**config.mk**
```make
export PLATFORM = asap7
export DESIGN_NAME = pipelined_control_unit
export DESIGN_NICKNAME = d
export VERILOG_FILES = /design/src/rtl/pipelined_control_unit.sv
export SDC_FILE = /design/constraint.sdc
export NUM_CORES = 1
export LEC_CHECK = 0
export CORE_UTILIZATION = 35
export CORNER = TC
export CTS_BUF_LIST = BUFx8_ASAP7_75t_R
export DETAILED_ROUTE_END_ITERATION = 10
export DONT_BUFFER_PORTS = 1
export GPL_ROUTABILITY_DRIVEN = 1
export PLACE_DENSITY_LB_ADDON = 0.15
export SETUP_SLACK_MARGIN = 20.0
export SYNTH_ARGS = -nofsm -noshare
export SYNTH_HDL_FRONTEND = slang
export SYNTH_SLANG_ARGS = --single-unit
```
**constraint.sdc**
```tcl
# times in ps, capacitances in fF
create_clock -name clk -period 346 [get_ports clk]
set_input_delay 17.3 -clock clk [delete_from_list [all_inputs] [get_ports clk]]
set_output_delay 17.3 -clock clk [all_outputs]
set_load 5 [all_outputs]
```
**src/rtl/pipelined_control_unit.sv**
```systemverilog
// Registered RV32I main decoder: decodes in Decode, carries controls through ID/EX, EX/MEM, MEM/WB.
// Optional macro ILLEGAL_TRAP_EN turns unknown opcodes into flagged bubbles instead of legacy R-type decode.
module pipelined_control_unit #(
    parameter int OPCODE_WIDTH    = 7,
    parameter int IMM_SRC_WIDTH   = 3,
    parameter int RESULTSRC_WIDTH = 2,
    parameter int ALU_OP_WIDTH    = 2,
    parameter int CNT_WIDTH       = 32
) (
    input  logic                       clk,
    input  logic                       rst_n,
    input  logic [OPCODE_WIDTH-1:0]    opcode,
    input  logic                       ValidD,
    input  logic                       StallE,
    input  logic                       FlushE,
    output logic [IMM_SRC_WIDTH-1:0]   ImmSrcD,
    output logic                       RegWriteE,
    output logic                       MemWriteE,
    output logic                       BranchE,
    output logic                       JumpE,
    output logic                       JalrE,
    output logic                       ALUSrcE,
    output logic [1:0]                 ALUSrcAE,
    output logic [ALU_OP_WIDTH-1:0]    ALUOpE,
    output logic [RESULTSRC_WIDTH-1:0] ResultSrcE,
    output logic                       RegWriteM,
    output logic                       MemWriteM,
    output logic [RESULTSRC_WIDTH-1:0] ResultSrcM,
    output logic                       RegWriteW,
    output logic [RESULTSRC_WIDTH-1:0] ResultSrcW,
    output logic                       IllegalE,
    output logic [CNT_WIDTH-1:0]       instret
);

    localparam logic [OPCODE_WIDTH-1:0] OP_R      = OPCODE_WIDTH'(7'b0110011);
    localparam logic [OPCODE_WIDTH-1:0] OP_I_ALU  = OPCODE_WIDTH'(7'b0010011);
    localparam logic [OPCODE_WIDTH-1:0] OP_LOAD   = OPCODE_WIDTH'(7'b0000011);
    localparam logic [OPCODE_WIDTH-1:0] OP_STORE  = OPCODE_WIDTH'(7'b0100011);
    localparam logic [OPCODE_WIDTH-1:0] OP_BRANCH = OPCODE_WIDTH'(7'b1100011);
    localparam logic [OPCODE_WIDTH-1:0] OP_JAL    = OPCODE_WIDTH'(7'b1101111);
    localparam logic [OPCODE_WIDTH-1:0] OP_JALR   = OPCODE_WIDTH'(7'b1100111);
    localparam logic [OPCODE_WIDTH-1:0] OP_LUI    = OPCODE_WIDTH'(7'b0110111);
    localparam logic [OPCODE_WIDTH-1:0] OP_AUIPC  = OPCODE_WIDTH'(7'b0010111);

    typedef struct packed {
        logic                       reg_write;
        logic                       mem_write;
        logic                       branch;
        logic                       jump;
        logic                       jalr;
        logic                       alu_src;
        logic [1:0]                 alu_src_a;
        logic [ALU_OP_WIDTH-1:0]    alu_op;
        logic [RESULTSRC_WIDTH-1:0] result_src;
        logic                       illegal;
    } ex_ctrl_t;

    typedef struct packed {
        logic                       reg_write;
        logic                       mem_write;
        logic [RESULTSRC_WIDTH-1:0] result_src;
        logic                       illegal;
    } mem_ctrl_t;

    typedef struct packed {
        logic                       reg_write;
        logic [RESULTSRC_WIDTH-1:0] result_src;
        logic                       illegal;
    } wb_ctrl_t;

    ex_ctrl_t                 dec;
    ex_ctrl_t                 ctrl_d;
    logic [IMM_SRC_WIDTH-1:0] imm_src;

    ex_ctrl_t  ctrl_e;
    logic      valid_e;
    mem_ctrl_t ctrl_m;
    logic      valid_m;
    wb_ctrl_t  ctrl_w;
    logic      valid_w;

    // ------------------------------------------------------------------
    // Decode: opcode -> control bundle and immediate select
    // ------------------------------------------------------------------
    always_comb begin
        // NOTE: every field gets a default first so no path leaves one unassigned (no latch).
        dec     = '0;
        imm_src = '0;
        case (opcode)
            OP_R: begin
                dec.reg_write = 1'b1;
                dec.alu_op    = ALU_OP_WIDTH'(2'b10);
            end
            OP_I_ALU: begin
                dec.reg_write = 1'b1;
                dec.alu_src   = 1'b1;
                dec.alu_op    = ALU_OP_WIDTH'(2'b01);
            end
            OP_LOAD: begin
                dec.reg_write  = 1'b1;
                dec.alu_src    = 1'b1;
                dec.result_src = RESULTSRC_WIDTH'(2'b01);
            end
            OP_STORE: begin
                imm_src       = IMM_SRC_WIDTH'(3'b001);
                dec.alu_src   = 1'b1;
                dec.mem_write = 1'b1;
            end
            OP_BRANCH: begin
                imm_src    = IMM_SRC_WIDTH'(3'b010);
                dec.branch = 1'b1;
                dec.alu_op = ALU_OP_WIDTH'(2'b11);
            end
            OP_JAL: begin
                imm_src        = IMM_SRC_WIDTH'(3'b011);
                dec.reg_write  = 1'b1;
                dec.result_src = RESULTSRC_WIDTH'(2'b10);
                dec.jump       = 1'b1;
            end
            OP_JALR: begin
                dec.reg_write  = 1'b1;
                dec.alu_src    = 1'b1;
                dec.result_src = RESULTSRC_WIDTH'(2'b10);
                dec.jump       = 1'b1;
                dec.jalr       = 1'b1;
            end
            OP_LUI: begin
                imm_src       = IMM_SRC_WIDTH'(3'b100);
                dec.reg_write = 1'b1;
                dec.alu_src   = 1'b1;
                dec.alu_src_a = 2'b10;
            end
            OP_AUIPC: begin
                imm_src       = IMM_SRC_WIDTH'(3'b100);
                dec.reg_write = 1'b1;
                dec.alu_src   = 1'b1;
                dec.alu_src_a = 2'b01;
            end
            default: begin
`ifdef ILLEGAL_TRAP_EN
                // Bubble bundle that still travels as a valid (but uncounted) instruction.
                dec.illegal = 1'b1;
`else
                dec.reg_write = 1'b1;
                dec.alu_op    = ALU_OP_WIDTH'(2'b10);
`endif
            end
        endcase
    end

    assign ImmSrcD = imm_src;
    assign ctrl_d  = ValidD ? dec : '0;

    // ------------------------------------------------------------------
    // ID/EX: FlushE beats StallE beats load
    // ------------------------------------------------------------------
    always_ff @(posedge clk or negedge rst_n) begin
        // NOTE: sequential state uses non-blocking assignment so all stages sample pre-edge values.
        if (!rst_n) begin
            ctrl_e  <= '0;
            valid_e <= 1'b0;
        end else if (FlushE) begin
            ctrl_e  <= '0;
            valid_e <= 1'b0;
        end else if (!StallE) begin
            ctrl_e  <= ctrl_d;
            valid_e <= ValidD;
        end
    end

    // ------------------------------------------------------------------
    // EX/MEM and MEM/WB: free-running, never stalled
    // ------------------------------------------------------------------
    always_ff @(posedge clk or negedge rst_n) begin
        if (!rst_n) begin
            ctrl_m  <= '0;
            valid_m <= 1'b0;
        end else begin
            ctrl_m.reg_write  <= ctrl_e.reg_write;
            ctrl_m.mem_write  <= ctrl_e.mem_write;
            ctrl_m.result_src <= ctrl_e.result_src;
            ctrl_m.illegal    <= ctrl_e.illegal;
            valid_m           <= valid_e;
        end
    end

    always_ff @(posedge clk or negedge rst_n) begin
        if (!rst_n) begin
            ctrl_w  <= '0;
            valid_w <= 1'b0;
        end else begin
            ctrl_w.reg_write  <= ctrl_m.reg_write;
            ctrl_w.result_src <= ctrl_m.result_src;
            ctrl_w.illegal    <= ctrl_m.illegal;
            valid_w           <= valid_m;
        end
    end

    // Retirement counter: one count per valid, legal instruction leaving Writeback.
    always_ff @(posedge clk or negedge rst_n) begin
        if (!rst_n) begin
            instret <= '0;
        end else if (valid_w && !ctrl_w.illegal) begin
            instret <= instret + CNT_WIDTH'(1);
        end
    end

    assign RegWriteE  = ctrl_e.reg_write;
    assign MemWriteE  = ctrl_e.mem_write;
    assign BranchE    = ctrl_e.branch;
    assign JumpE      = ctrl_e.jump;
    assign JalrE      = ctrl_e.jalr;
    assign ALUSrcE    = ctrl_e.alu_src;
    assign ALUSrcAE   = ctrl_e.alu_src_a;
    assign ALUOpE     = ctrl_e.alu_op;
    assign ResultSrcE = ctrl_e.result_src;

    assign RegWriteM  = ctrl_m.reg_write;
    assign MemWriteM  = ctrl_m.mem_write;
    assign ResultSrcM = ctrl_m.result_src;

    assign RegWriteW  = ctrl_w.reg_write;
    assign ResultSrcW = ctrl_w.result_src;

`ifdef ILLEGAL_TRAP_EN
    assign IllegalE = ctrl_e.illegal;
`else
    assign IllegalE = 1'b0;
`endif

endmodule

```
==> results of run 1 <==
flip-flops by register name, summed over array words and instances (netlist names):
signal	count
ResultSrcM	2
valid_w	1
RegWriteW	1
RegWriteE	1
ALUSrcAE	2
instret	32
ALUSrcE	1
ResultSrcW	2
MemWriteE	1
ResultSrcE	2
MemWriteM	1
valid_m	1
valid_e	1
RegWriteM	1
ALUOpE	2
JalrE	1
BranchE	1
metrics by stage:
step | utilization [%] | setup slack (ps) | cells | total power (uW) | instance area, um2
floorplan | - | 33.0 | 278 | 176 | 37.4
global placement | 41.1 | 22.7 | 354 | 186 | 39.9
detailed placement | 41.1 | 18.8 | 354 | 186 | 39.9
CTS | 43.2 | 28.5 | 376 | 299 | 41.9
global route | 43.2 | 20.4 | 376 | 308 | 41.9
finish | 43.2 | 30.8 | 376 | 295 | 41.9
path summary, 6_finish.rpt:
kind / start / endpoint / slack, ps / cells past startpoint
worst max register to register: instret[10] / instret[30] / 31 / 5
worst max-delay path: instret[10] / instret[30] / 31 / 5
worst min-delay path: FlushE / RegWriteE / 2 / 3
max in group asynchronous: rst_n / instret[28] / 287 / 1
min in group asynchronous: rst_n / instret[5] / 13 / 1
worst min register to register: valid_m / valid_w / 45 / 1
cells by family after synthesis:
family          after synthesis
buf+inv                      64
simple gates                 55
flops                        53
compound gates               32
xor+xnor                     20
other cells                   2
layout make-up:
class | count | area [um2] | share of cell area, %
flip-flops and latches | 53 | 20.1 | 47.9
clock buffers | 5 | 0.875 | 2.09
well taps | 72 | 2.10 | 5.01
multi-input cells | 107 | 12.0 | 28.5
clock inverters | 3 | 0.131 | 0.313
inverters | 59 | 2.58 | 6.16
tie cells | 54 | 2.36 | 5.64
repair buffers | 23 | 1.81 | 4.31
per-layer routing:
metal	GRT usage, %	wire length [um]
M3	10.6	302
M7	0	0
M2	11.9	243
M5	1.77	29
M4	2.85	65
M6	0	0
cell usage in the layout (no fill, tap or decap), types with 2 or more instances in the layout:
cell type	Yosys	final
AND2x2	10	10
AND3x1	2	2
AND4x1	2	2
AND5x1	2	2
AO21x1	7	7
AO32x1	9	9
AOI211x1	2	2
AOI21x1	3	3
BUFx2	3	14
BUFx3	1	9
BUFx8	0	5
DFFASRHQNx1	53	53
INVx1	59	62
NAND2x1	2	2
NOR2x1	6	6
OA21x2	3	3
OAI21x1	7	7
OR2x2	4	4
OR3x1	17	16
OR4x1	8	8
OR5x1	2	2
TIEHIx1	1	53
XNOR2x1	2	2
XNOR2x2	17	17
timing repair:
action                                 CTS  global route
gates resized for setup                  1             0
setup buffers                            0             0
endpoints found under the hold margin   65             0
hold buffers                            14             0
setup endpoints to repair                2             0
where the power goes:
group | leakage (uW) | internal [uW] | switching (uW) | total [uW]
Sequential | 0.00767 | 121 | 7.05 | 128
Combinational | 0.0185 | 19.8 | 41.1 | 60.8
Clock | 0.00127 | 51.1 | 55.3 | 106
worst register-to-register path: cells and delay by family (launching register included):
family | cells | stage delay, ps
simple gates | 4 | 201
flops | 1 | 70
xor+xnor | 1 | 29
==> out/summary.txt, run 1 <==
die width -> 12.0 um
Clock transition at path regs -> 18 ps
first-pass GRT wire length -> 1040 um
CP max stage cell -> DFFASRHQNx1
Yosys Warn Count -> 1
GRT Util Overall -> 5.52%
number of core rows -> 36
total number of vias -> 2,188
DRC viols -> 0
Crit. End Element -> flop
slew margin rel. -> 26.1%
Hold Worst Slack -> 2.29 ps
Max IR drop VDD -> 0.00246 V
H-tree lvl count -> 2
most used cell along the critical path -> OR5x1
Setup Skew -> 3.70 ps
share of layout cells above drive strength 1 -> 21.1%
final setup fails -> 0
fmax -> 3170 MHz
Synth cell types -> 27
CTS tree -> done
CP top delay family -> simple AND/OR/NAND/NOR gates
Worst Max-Slew Pin Slew -> 237 ps
WP buf/inv -> 0
ANT cells -> 0
Fin. Hold Viols -> 0
Critical Path RT -> 378 ps
Tcrit/Tclk final -> 91.1%
XOR/XNOR share of the synthesized area -> 9.21%
ys async rst share -> 100%
CP Cell Sequence -> OR5x1, OR5x1, OR3x2, OR3x1, XNOR2x2
top post-synthesis cells by count -> 59 x INVx1, 53 x DFFASRHQNx1, 17 x OR3x1, 17 x XNOR2x2, 10 x AND2x2
slowest cell delay on critical path -> 70 ps
Crit Path Class -> flop to flop
minimum clock period -> 315 ps
status -> finished clean
top_reg_cell synth -> DFFASRHQNx1
Synth top area share -> 57.2%
worst-path maximum fanout -> 9
die area -> 145 um2
Initial DRC Count -> 53
CP Launch Type -> flop
port buffer count -> 0
GRT overflow -> 0
Pre-antenna DRT Iters -> 4
Synth area leaders -> DFFASRHQNx1 57%, XNOR2x2 7.8%, INVx1 7.3%, OR3x1 4.2%, AO32x1 3.0%
Static Leak -> 0.0274 uW
Yosys reg bits -> 53
placeable core region -> 97.1 um2
Cells after Synth -> 226
adder-cell share of the synthesized area -> 0%
Mapped Area -> 35.2 um2
Compound-Gate Fraction of Synth Area -> 10.3%
pwr dens -> 7040 nW/um2
CTS Buffer Depth -> 2
setup_tns -> 0 ps
Clock Sinks -> 53
latest clock arrival within the worst-skew pair -> 49 ps
Synth area leader -> DFFASRHQNx1
post-synthesis simple-gate area fraction -> 14.4%
vias in the first global route -> 2,100
WL/cell -> 1.70 um
nets -> 315
Initial Utilization -> 36.2%
detailed-route wire length -> 639 um
final number of max-transition violations -> 0
dpl hpwl -> 477 um
clk root buf -> BUFx8
I/O pins -> 67
largest net degree at the start of global routing -> 54
CP arrival -> 347 ps
FILL cells -> 515
register area share after synthesis -> 57.2%
Chip Height -> 12.0 um
RSZ-0062 raised after global routing -> false
RePlAce Congestion -> 0.537
HP Class -> primary input to flop
most common cell in the synthesized netlist -> INVx1
TritonCTS buffer count -> 5
Area Overhead vs Synth -> 19.2%
Max Cap Viol -> 0
post-route ant nets -> 0
largest family of logic cells by synthesized area -> simple AND/OR/NAND/NOR gates
Avg Synthesized Cell Area -> 0.156 um2
vias per inst -> 5.82
Power figures use the tool's default switching activity.
==> inputs of run 2 (changes only) <==
--- a/config.mk
+++ b/config.mk
@@ -12,6 +12,7 @@
 export DONT_BUFFER_PORTS = 1
 export GPL_ROUTABILITY_DRIVEN = 1
 export PLACE_DENSITY_LB_ADDON = 0.15
+export RECOVER_POWER = 50
 export SETUP_SLACK_MARGIN = 20.0
 export SYNTH_ARGS = -nofsm -noshare
 export SYNTH_HDL_FRONTEND = slang
==> out/summary.txt, run 2 (synthesis gave the netlist of run 1 again) <==
number of core rows -> 36
Initial Utilization -> 36.2%
Static Leak -> 0.0274 uW
final setup fails -> 0
Fin. Hold Viols -> 0
Largest register FFs -> 32
GRT Util Overall -> 5.52%
DRC viols -> 0
CP Launch Type -> flop
detailed-route wire length -> 639 um
ANT cells -> 0
most used cell along the critical path -> OR5x1
first-pass GRT wire length -> 1040 um
FILL cells -> 514
die area -> 145 um2
Clock transition at path regs -> 18 ps
DP Area -> 39.9 um2
vias in the first global route -> 2,100
Reg area -> 20.1 um2
placeable core region -> 97.1 um2
clock power share -> 36.2%
Crit Path Class -> flop to flop
post-route ant nets -> 0
WL/cell -> 1.70 um
Hold Worst Slack -> 2.29 ps
share of layout cells above drive strength 1 -> 21.1%
Net Switching -> 103 uW
Pre-antenna DRT Iters -> 4
H-tree lvl count -> 2
switching part of the total -> 35.1%
nets -> 315
Critical Path RT -> 378 ps
pwr dens -> 7020 nW/um2
CP max stage cell -> DFFASRHQNx1
slowest cell delay on critical path -> 70 ps
multi-input gate area in the final layout -> 12.0 um2
Combinational Power Share -> 20.4%
Worst Max-Slew Pin Slew -> 237 ps
total number of vias -> 2,187
fmax -> 3170 MHz
setup_tns -> 0 ps
slew margin rel. -> 26.1%
Top reg by flops -> instret
Chip Height -> 12.0 um
CP Cell Sequence -> OR5x1, OR5x1, OR3x2, OR3x1, XNOR2x2
CTS Buffer Depth -> 2
final number of max-transition violations -> 0
largest net degree at the start of global routing -> 54
I/O pins -> 67
RePlAce Congestion -> 0.537
post-CTS setup buffer count -> 0
vias per inst -> 5.82
Max IR drop VDD -> 0.00240 V
Non-Filler Instances -> 376
TritonCTS buffer count -> 5
CTS tree -> done
most common cell after layout, fill and taps aside -> INVx1
GRT overflow -> 0
Max Cap Viol -> 0
port buffer count -> 0
minimum clock period -> 315 ps
status -> finished clean
CP arrival -> 347 ps
cell-internal power -> 191 uW
Setup Skew -> 3.70 ps
Crit. End Element -> flop
dpl hpwl -> 477 um
most frequent cells in the layout -> 62 x INVx1, 53 x DFFASRHQNx1, 53 x TIEHIx1, 17 x XNOR2x2, 16 x OR3x1
latest clock arrival within the worst-skew pair -> 49 ps
Clock Sinks -> 53
dpl cells -> 354
RSZ-0062 raised after global routing -> false
die width -> 12.0 um
Initial DRC Count -> 53
Area Overhead vs Synth -> 19.2%
Sequential Power Share -> 43.4%
design area -> 41.9 um2
HP Class -> primary input to flop
Tcrit/Tclk final -> 91.1%
clk root buf -> BUFx8
worst-path maximum fanout -> 9
==> run 2: cell count changes in the layout (fill, tap and decap cells not counted) <==
| cell | delta |
|---|---|
| BUFx3 | -1 |
| BUFx2 | +1 |
==> run 2: timing repair <==
item,4_1_cts,5_1_grt
hold buffers,14,0
resized for setup,1,0
hold endpoints to repair,65,0
endpoints found under the setup margin,2,0
==> run 2: critical path: cells and delay by family, from the launching register on <==
kind | cells | cell delay, ps
xor+xnor | 1 | 29
flops | 1 | 70
simple gates | 4 | 199
==> run 2: path summary, 6_finish.rpt <==
kind | from | to | slack, ps | cells after the start
min in group asynchronous | rst_n | instret[5] | 13 | 1
worst min-delay path | FlushE | RegWriteE | 2 | 3
worst min register to register | valid_m | valid_w | 45 | 1
worst max-delay path | instret[10] | instret[30] | 31 | 5
worst max register to register | instret[10] | instret[30] | 31 | 5
max in group asynchronous | rst_n | instret[28] | 287 | 1
==> run 2: area by class of cell <==
type / instances / area share, %
Sequential cell: 53 / 48.0
Multi-Input combinational cell: 107 / 28.5
Inverter: 59 / 6.16
Tie cell: 54 / 5.64
Tap cell: 72 / 5.01
Timing Repair Buffer: 23 / 4.28
Clock buffer: 5 / 2.09
Clock inverter: 3 / 0.313
==> run 2: per-layer routing <==
| layer | wire [um] | global-route usage [%] | vias to the layer above |
|---|---|---|---|
| M7 | 0 | 0 | - |
| M3 | 302 | 10.6 | 110 |
| M5 | 29 | 1.77 | 0 |
| M2 | 243 | 11.9 | 1220 |
| M6 | 0 | 0 | 0 |
| M1 | - | - | 813 |
| M4 | 65 | 2.85 | 44 |
==> run 2: power by group through the flow <==
stage,Sequential [uW],Combinational (uW),Clock [uW]
2_1_floorplan,133,43.1,0
3_3_place_gp,131,55.0,0
3_5_place_dp,131,55.5,0
4_1_cts,128,61.6,110
6_report,128,60.1,106
5_1_grt,128,63.6,115
==> run 2: per-stage QoR <==
stage               utilization [%]  power, uW  setup WS, ps
floorplan                         -        176          33.0
global placement               41.1        186          22.7
detailed placement             41.1        186          18.8
CTS                            43.2        299          28.5
global route                   43.1        307          20.4
finish                         43.1        294          30.8
==> inputs of run 3 (changes only) <==
--- a/config.mk
+++ b/config.mk
@@ -5,7 +5,7 @@
 export SDC_FILE = /design/constraint.sdc
 export NUM_CORES = 1
 export LEC_CHECK = 0
-export CORE_UTILIZATION = 35
+export CORE_UTILIZATION = 30
 export CORNER = TC
 export CTS_BUF_LIST = BUFx8_ASAP7_75t_R
 export DETAILED_ROUTE_END_ITERATION = 10
@@ -13,7 +13,7 @@
 export GPL_ROUTABILITY_DRIVEN = 1
 export PLACE_DENSITY_LB_ADDON = 0.15
 export RECOVER_POWER = 50
-export SETUP_SLACK_MARGIN = 20.0
+export SETUP_SLACK_MARGIN = 15.0
 export SYNTH_ARGS = -nofsm -noshare
 export SYNTH_HDL_FRONTEND = slang
 export SYNTH_SLANG_ARGS = --single-unit
==> out/summary.txt, run 3 (synthesis gave the netlist of run 1 again) <==
largest net degree at the start of global routing -> 54
Max Cap Viol -> 0
status -> finished, violations left
R2R Path End -> instret[27]
design area -> 42.4 um2
total number of vias -> 2,204
TritonCTS buffer count -> 5
slew margin rel. -> 25.2%
FILL cells -> 588
worst reg-to-reg setup slack -> 27 ps
WL/cell -> 1.71 um
CTS tree -> done
CP arrival -> 352 ps
final setup fails -> 0
most frequent cells in the layout -> 60 x INVx1, 53 x DFFASRHQNx1, 53 x TIEHIx1, 17 x OR3x1, 17 x XNOR2x2
Reg area -> 20.1 um2
ANT cells -> 0
latest clock arrival within the worst-skew pair -> 49 ps
switching part of the total -> 34.0%
Crit. End Element -> flop
GRT overflow -> 0
detailed-route wire length -> 658 um
DRC viols -> 0
Crit Path Class -> flop to flop
Setup crit start -> instret[9]
Hold Worst Slack -> -1.53 ps
DP Area -> 40.2 um2
HP Class -> primary input to flop
CP Launch Type -> flop
Chip Height -> 12.8 um
I/O pins -> 67
CP max stage cell -> DFFASRHQNx1
FF-to-FF Start -> instret[9]
Worst Max-Slew Pin Slew -> 239 ps
Clock transition at path regs -> 20 ps
Top reg by flops -> instret
vias in the first global route -> 2,063
most common cell after layout, fill and taps aside -> INVx1
Max IR drop VDD -> 0.00275 V
Hold Path Stages -> 3
slowest cell delay on critical path -> 69 ps
share of layout cells above drive strength 1 -> 21.9%
nets -> 318
failing checks -> hold timing
CP Cell Sequence -> OR5x1, OR5x1, OR3x1, OR3x1, XNOR2x2
final number of max-transition violations -> 0
clock power share -> 38.0%
post-route ant nets -> 0
Net Switching -> 103 uW
die area -> 164 um2
Fin. Hold Viols -> 1
port buffer count -> 0
setup_tns -> 0 ps
dpl cells -> 362
post-CTS setup buffer count -> 0
first-pass GRT wire length -> 1060 um
Initial DRC Count -> 54
placeable core region -> 113 um2
number of core rows -> 39
H-tree lvl count -> 2
Non-Filler Instances -> 384
clk root buf -> BUFx8
Sequential Power Share -> 42.0%
dpl hpwl -> 491 um
cell-internal power -> 200 uW
Critical Path RT -> 379 ps
pwr dens -> 7150 nW/um2
Pre-antenna DRT Iters -> 3
RSZ-0062 raised after global routing -> false
Initial Utilization -> 31.1%
Combinational Power Share -> 19.9%
Reg2Reg Depth -> 5
RePlAce Congestion -> 0.534
Hold Crit Start -> opcode[5]
fmax -> 3130 MHz
worst-path maximum fanout -> 9
Largest register FFs -> 32
Worst Hold Path EP -> ALUSrcAE[0]
GRT Util Overall -> 5.11%
Static Leak -> 0.0280 uW
Area Overhead vs Synth -> 20.6%
Setup Skew -> 2.56 ps
CTS Buffer Depth -> 2
multi-input gate area in the final layout -> 11.9 um2
Tcrit/Tclk final -> 92.2%
Final Util -> 37.5%
minimum clock period -> 319 ps
post-CTS sizing -> 0
Clock Sinks -> 53
die width -> 12.8 um
vias per inst -> 5.74
## run 3: area by class of cell
class                   instances  area share [%]
flip-flops and latches         53            47.4
multi-input cells             107            28.2
inverters                      59            6.09
tie cells                      54            5.57
well taps                      78            5.37
repair buffers                 26            4.82
clock buffers                   6            2.48
clock inverters                 1           0.103
## run 3: how the worst max path moves through the flow
stage	endpoint
final	instret[27]
after global routing	instret[30]
after CTS	instret[27]
after detailed placement	instret[31]
after global placement	instret[31]
after floorplan	instret[31]
## run 3: routing by layer
layer / GRT usage (%) / up-vias / wire, um
M7: 0 / - / 0
M6: 0 / 0 / 0
M5: 1.35 / 0 / 21
M4: 3.64 / 31 / 86
M3: 9.99 / 121 / 308
M2: 10.2 / 1236 / 242
M1: - / 816 / -
## run 3: power groups by stage
stage               clock [uW]  sequential (uW)  combinational [uW]
finish                     115              127                60.4
global placement             0              131                55.3
global route               124              128                63.8
detailed placement           0              131                55.7
CTS                        119              128                61.8
floorplan                    0              133                43.1
## run 3: critical path, delay by kind of cell (launching register included)
kind / cells / cell delay, ps
XOR/XNOR: 1 / 29
flip-flops: 1 / 69
AND/OR/NAND/NOR: 4 / 204
## run 3: what timing repair did
| action | 4_1_cts | 5_1_grt |
|---|---|---|
| setup endpoints to repair | 0 | 0 |
| hold buffers | 14 | 1 |
| endpoints found under the hold margin | 65 | 1 |
## run 3: metrics by stage
step	total power [uW]	setup slack [ps]	hold slack (ps)
6_report	303	26.9	-1.53
5_1_grt	316	18.3	0.603
4_1_cts	308	24.6	0.0447
3_5_place_dp	186	24.3	-2.46
3_3_place_gp	186	25.2	-2.50
2_1_floorplan	176	33.0	-3.86
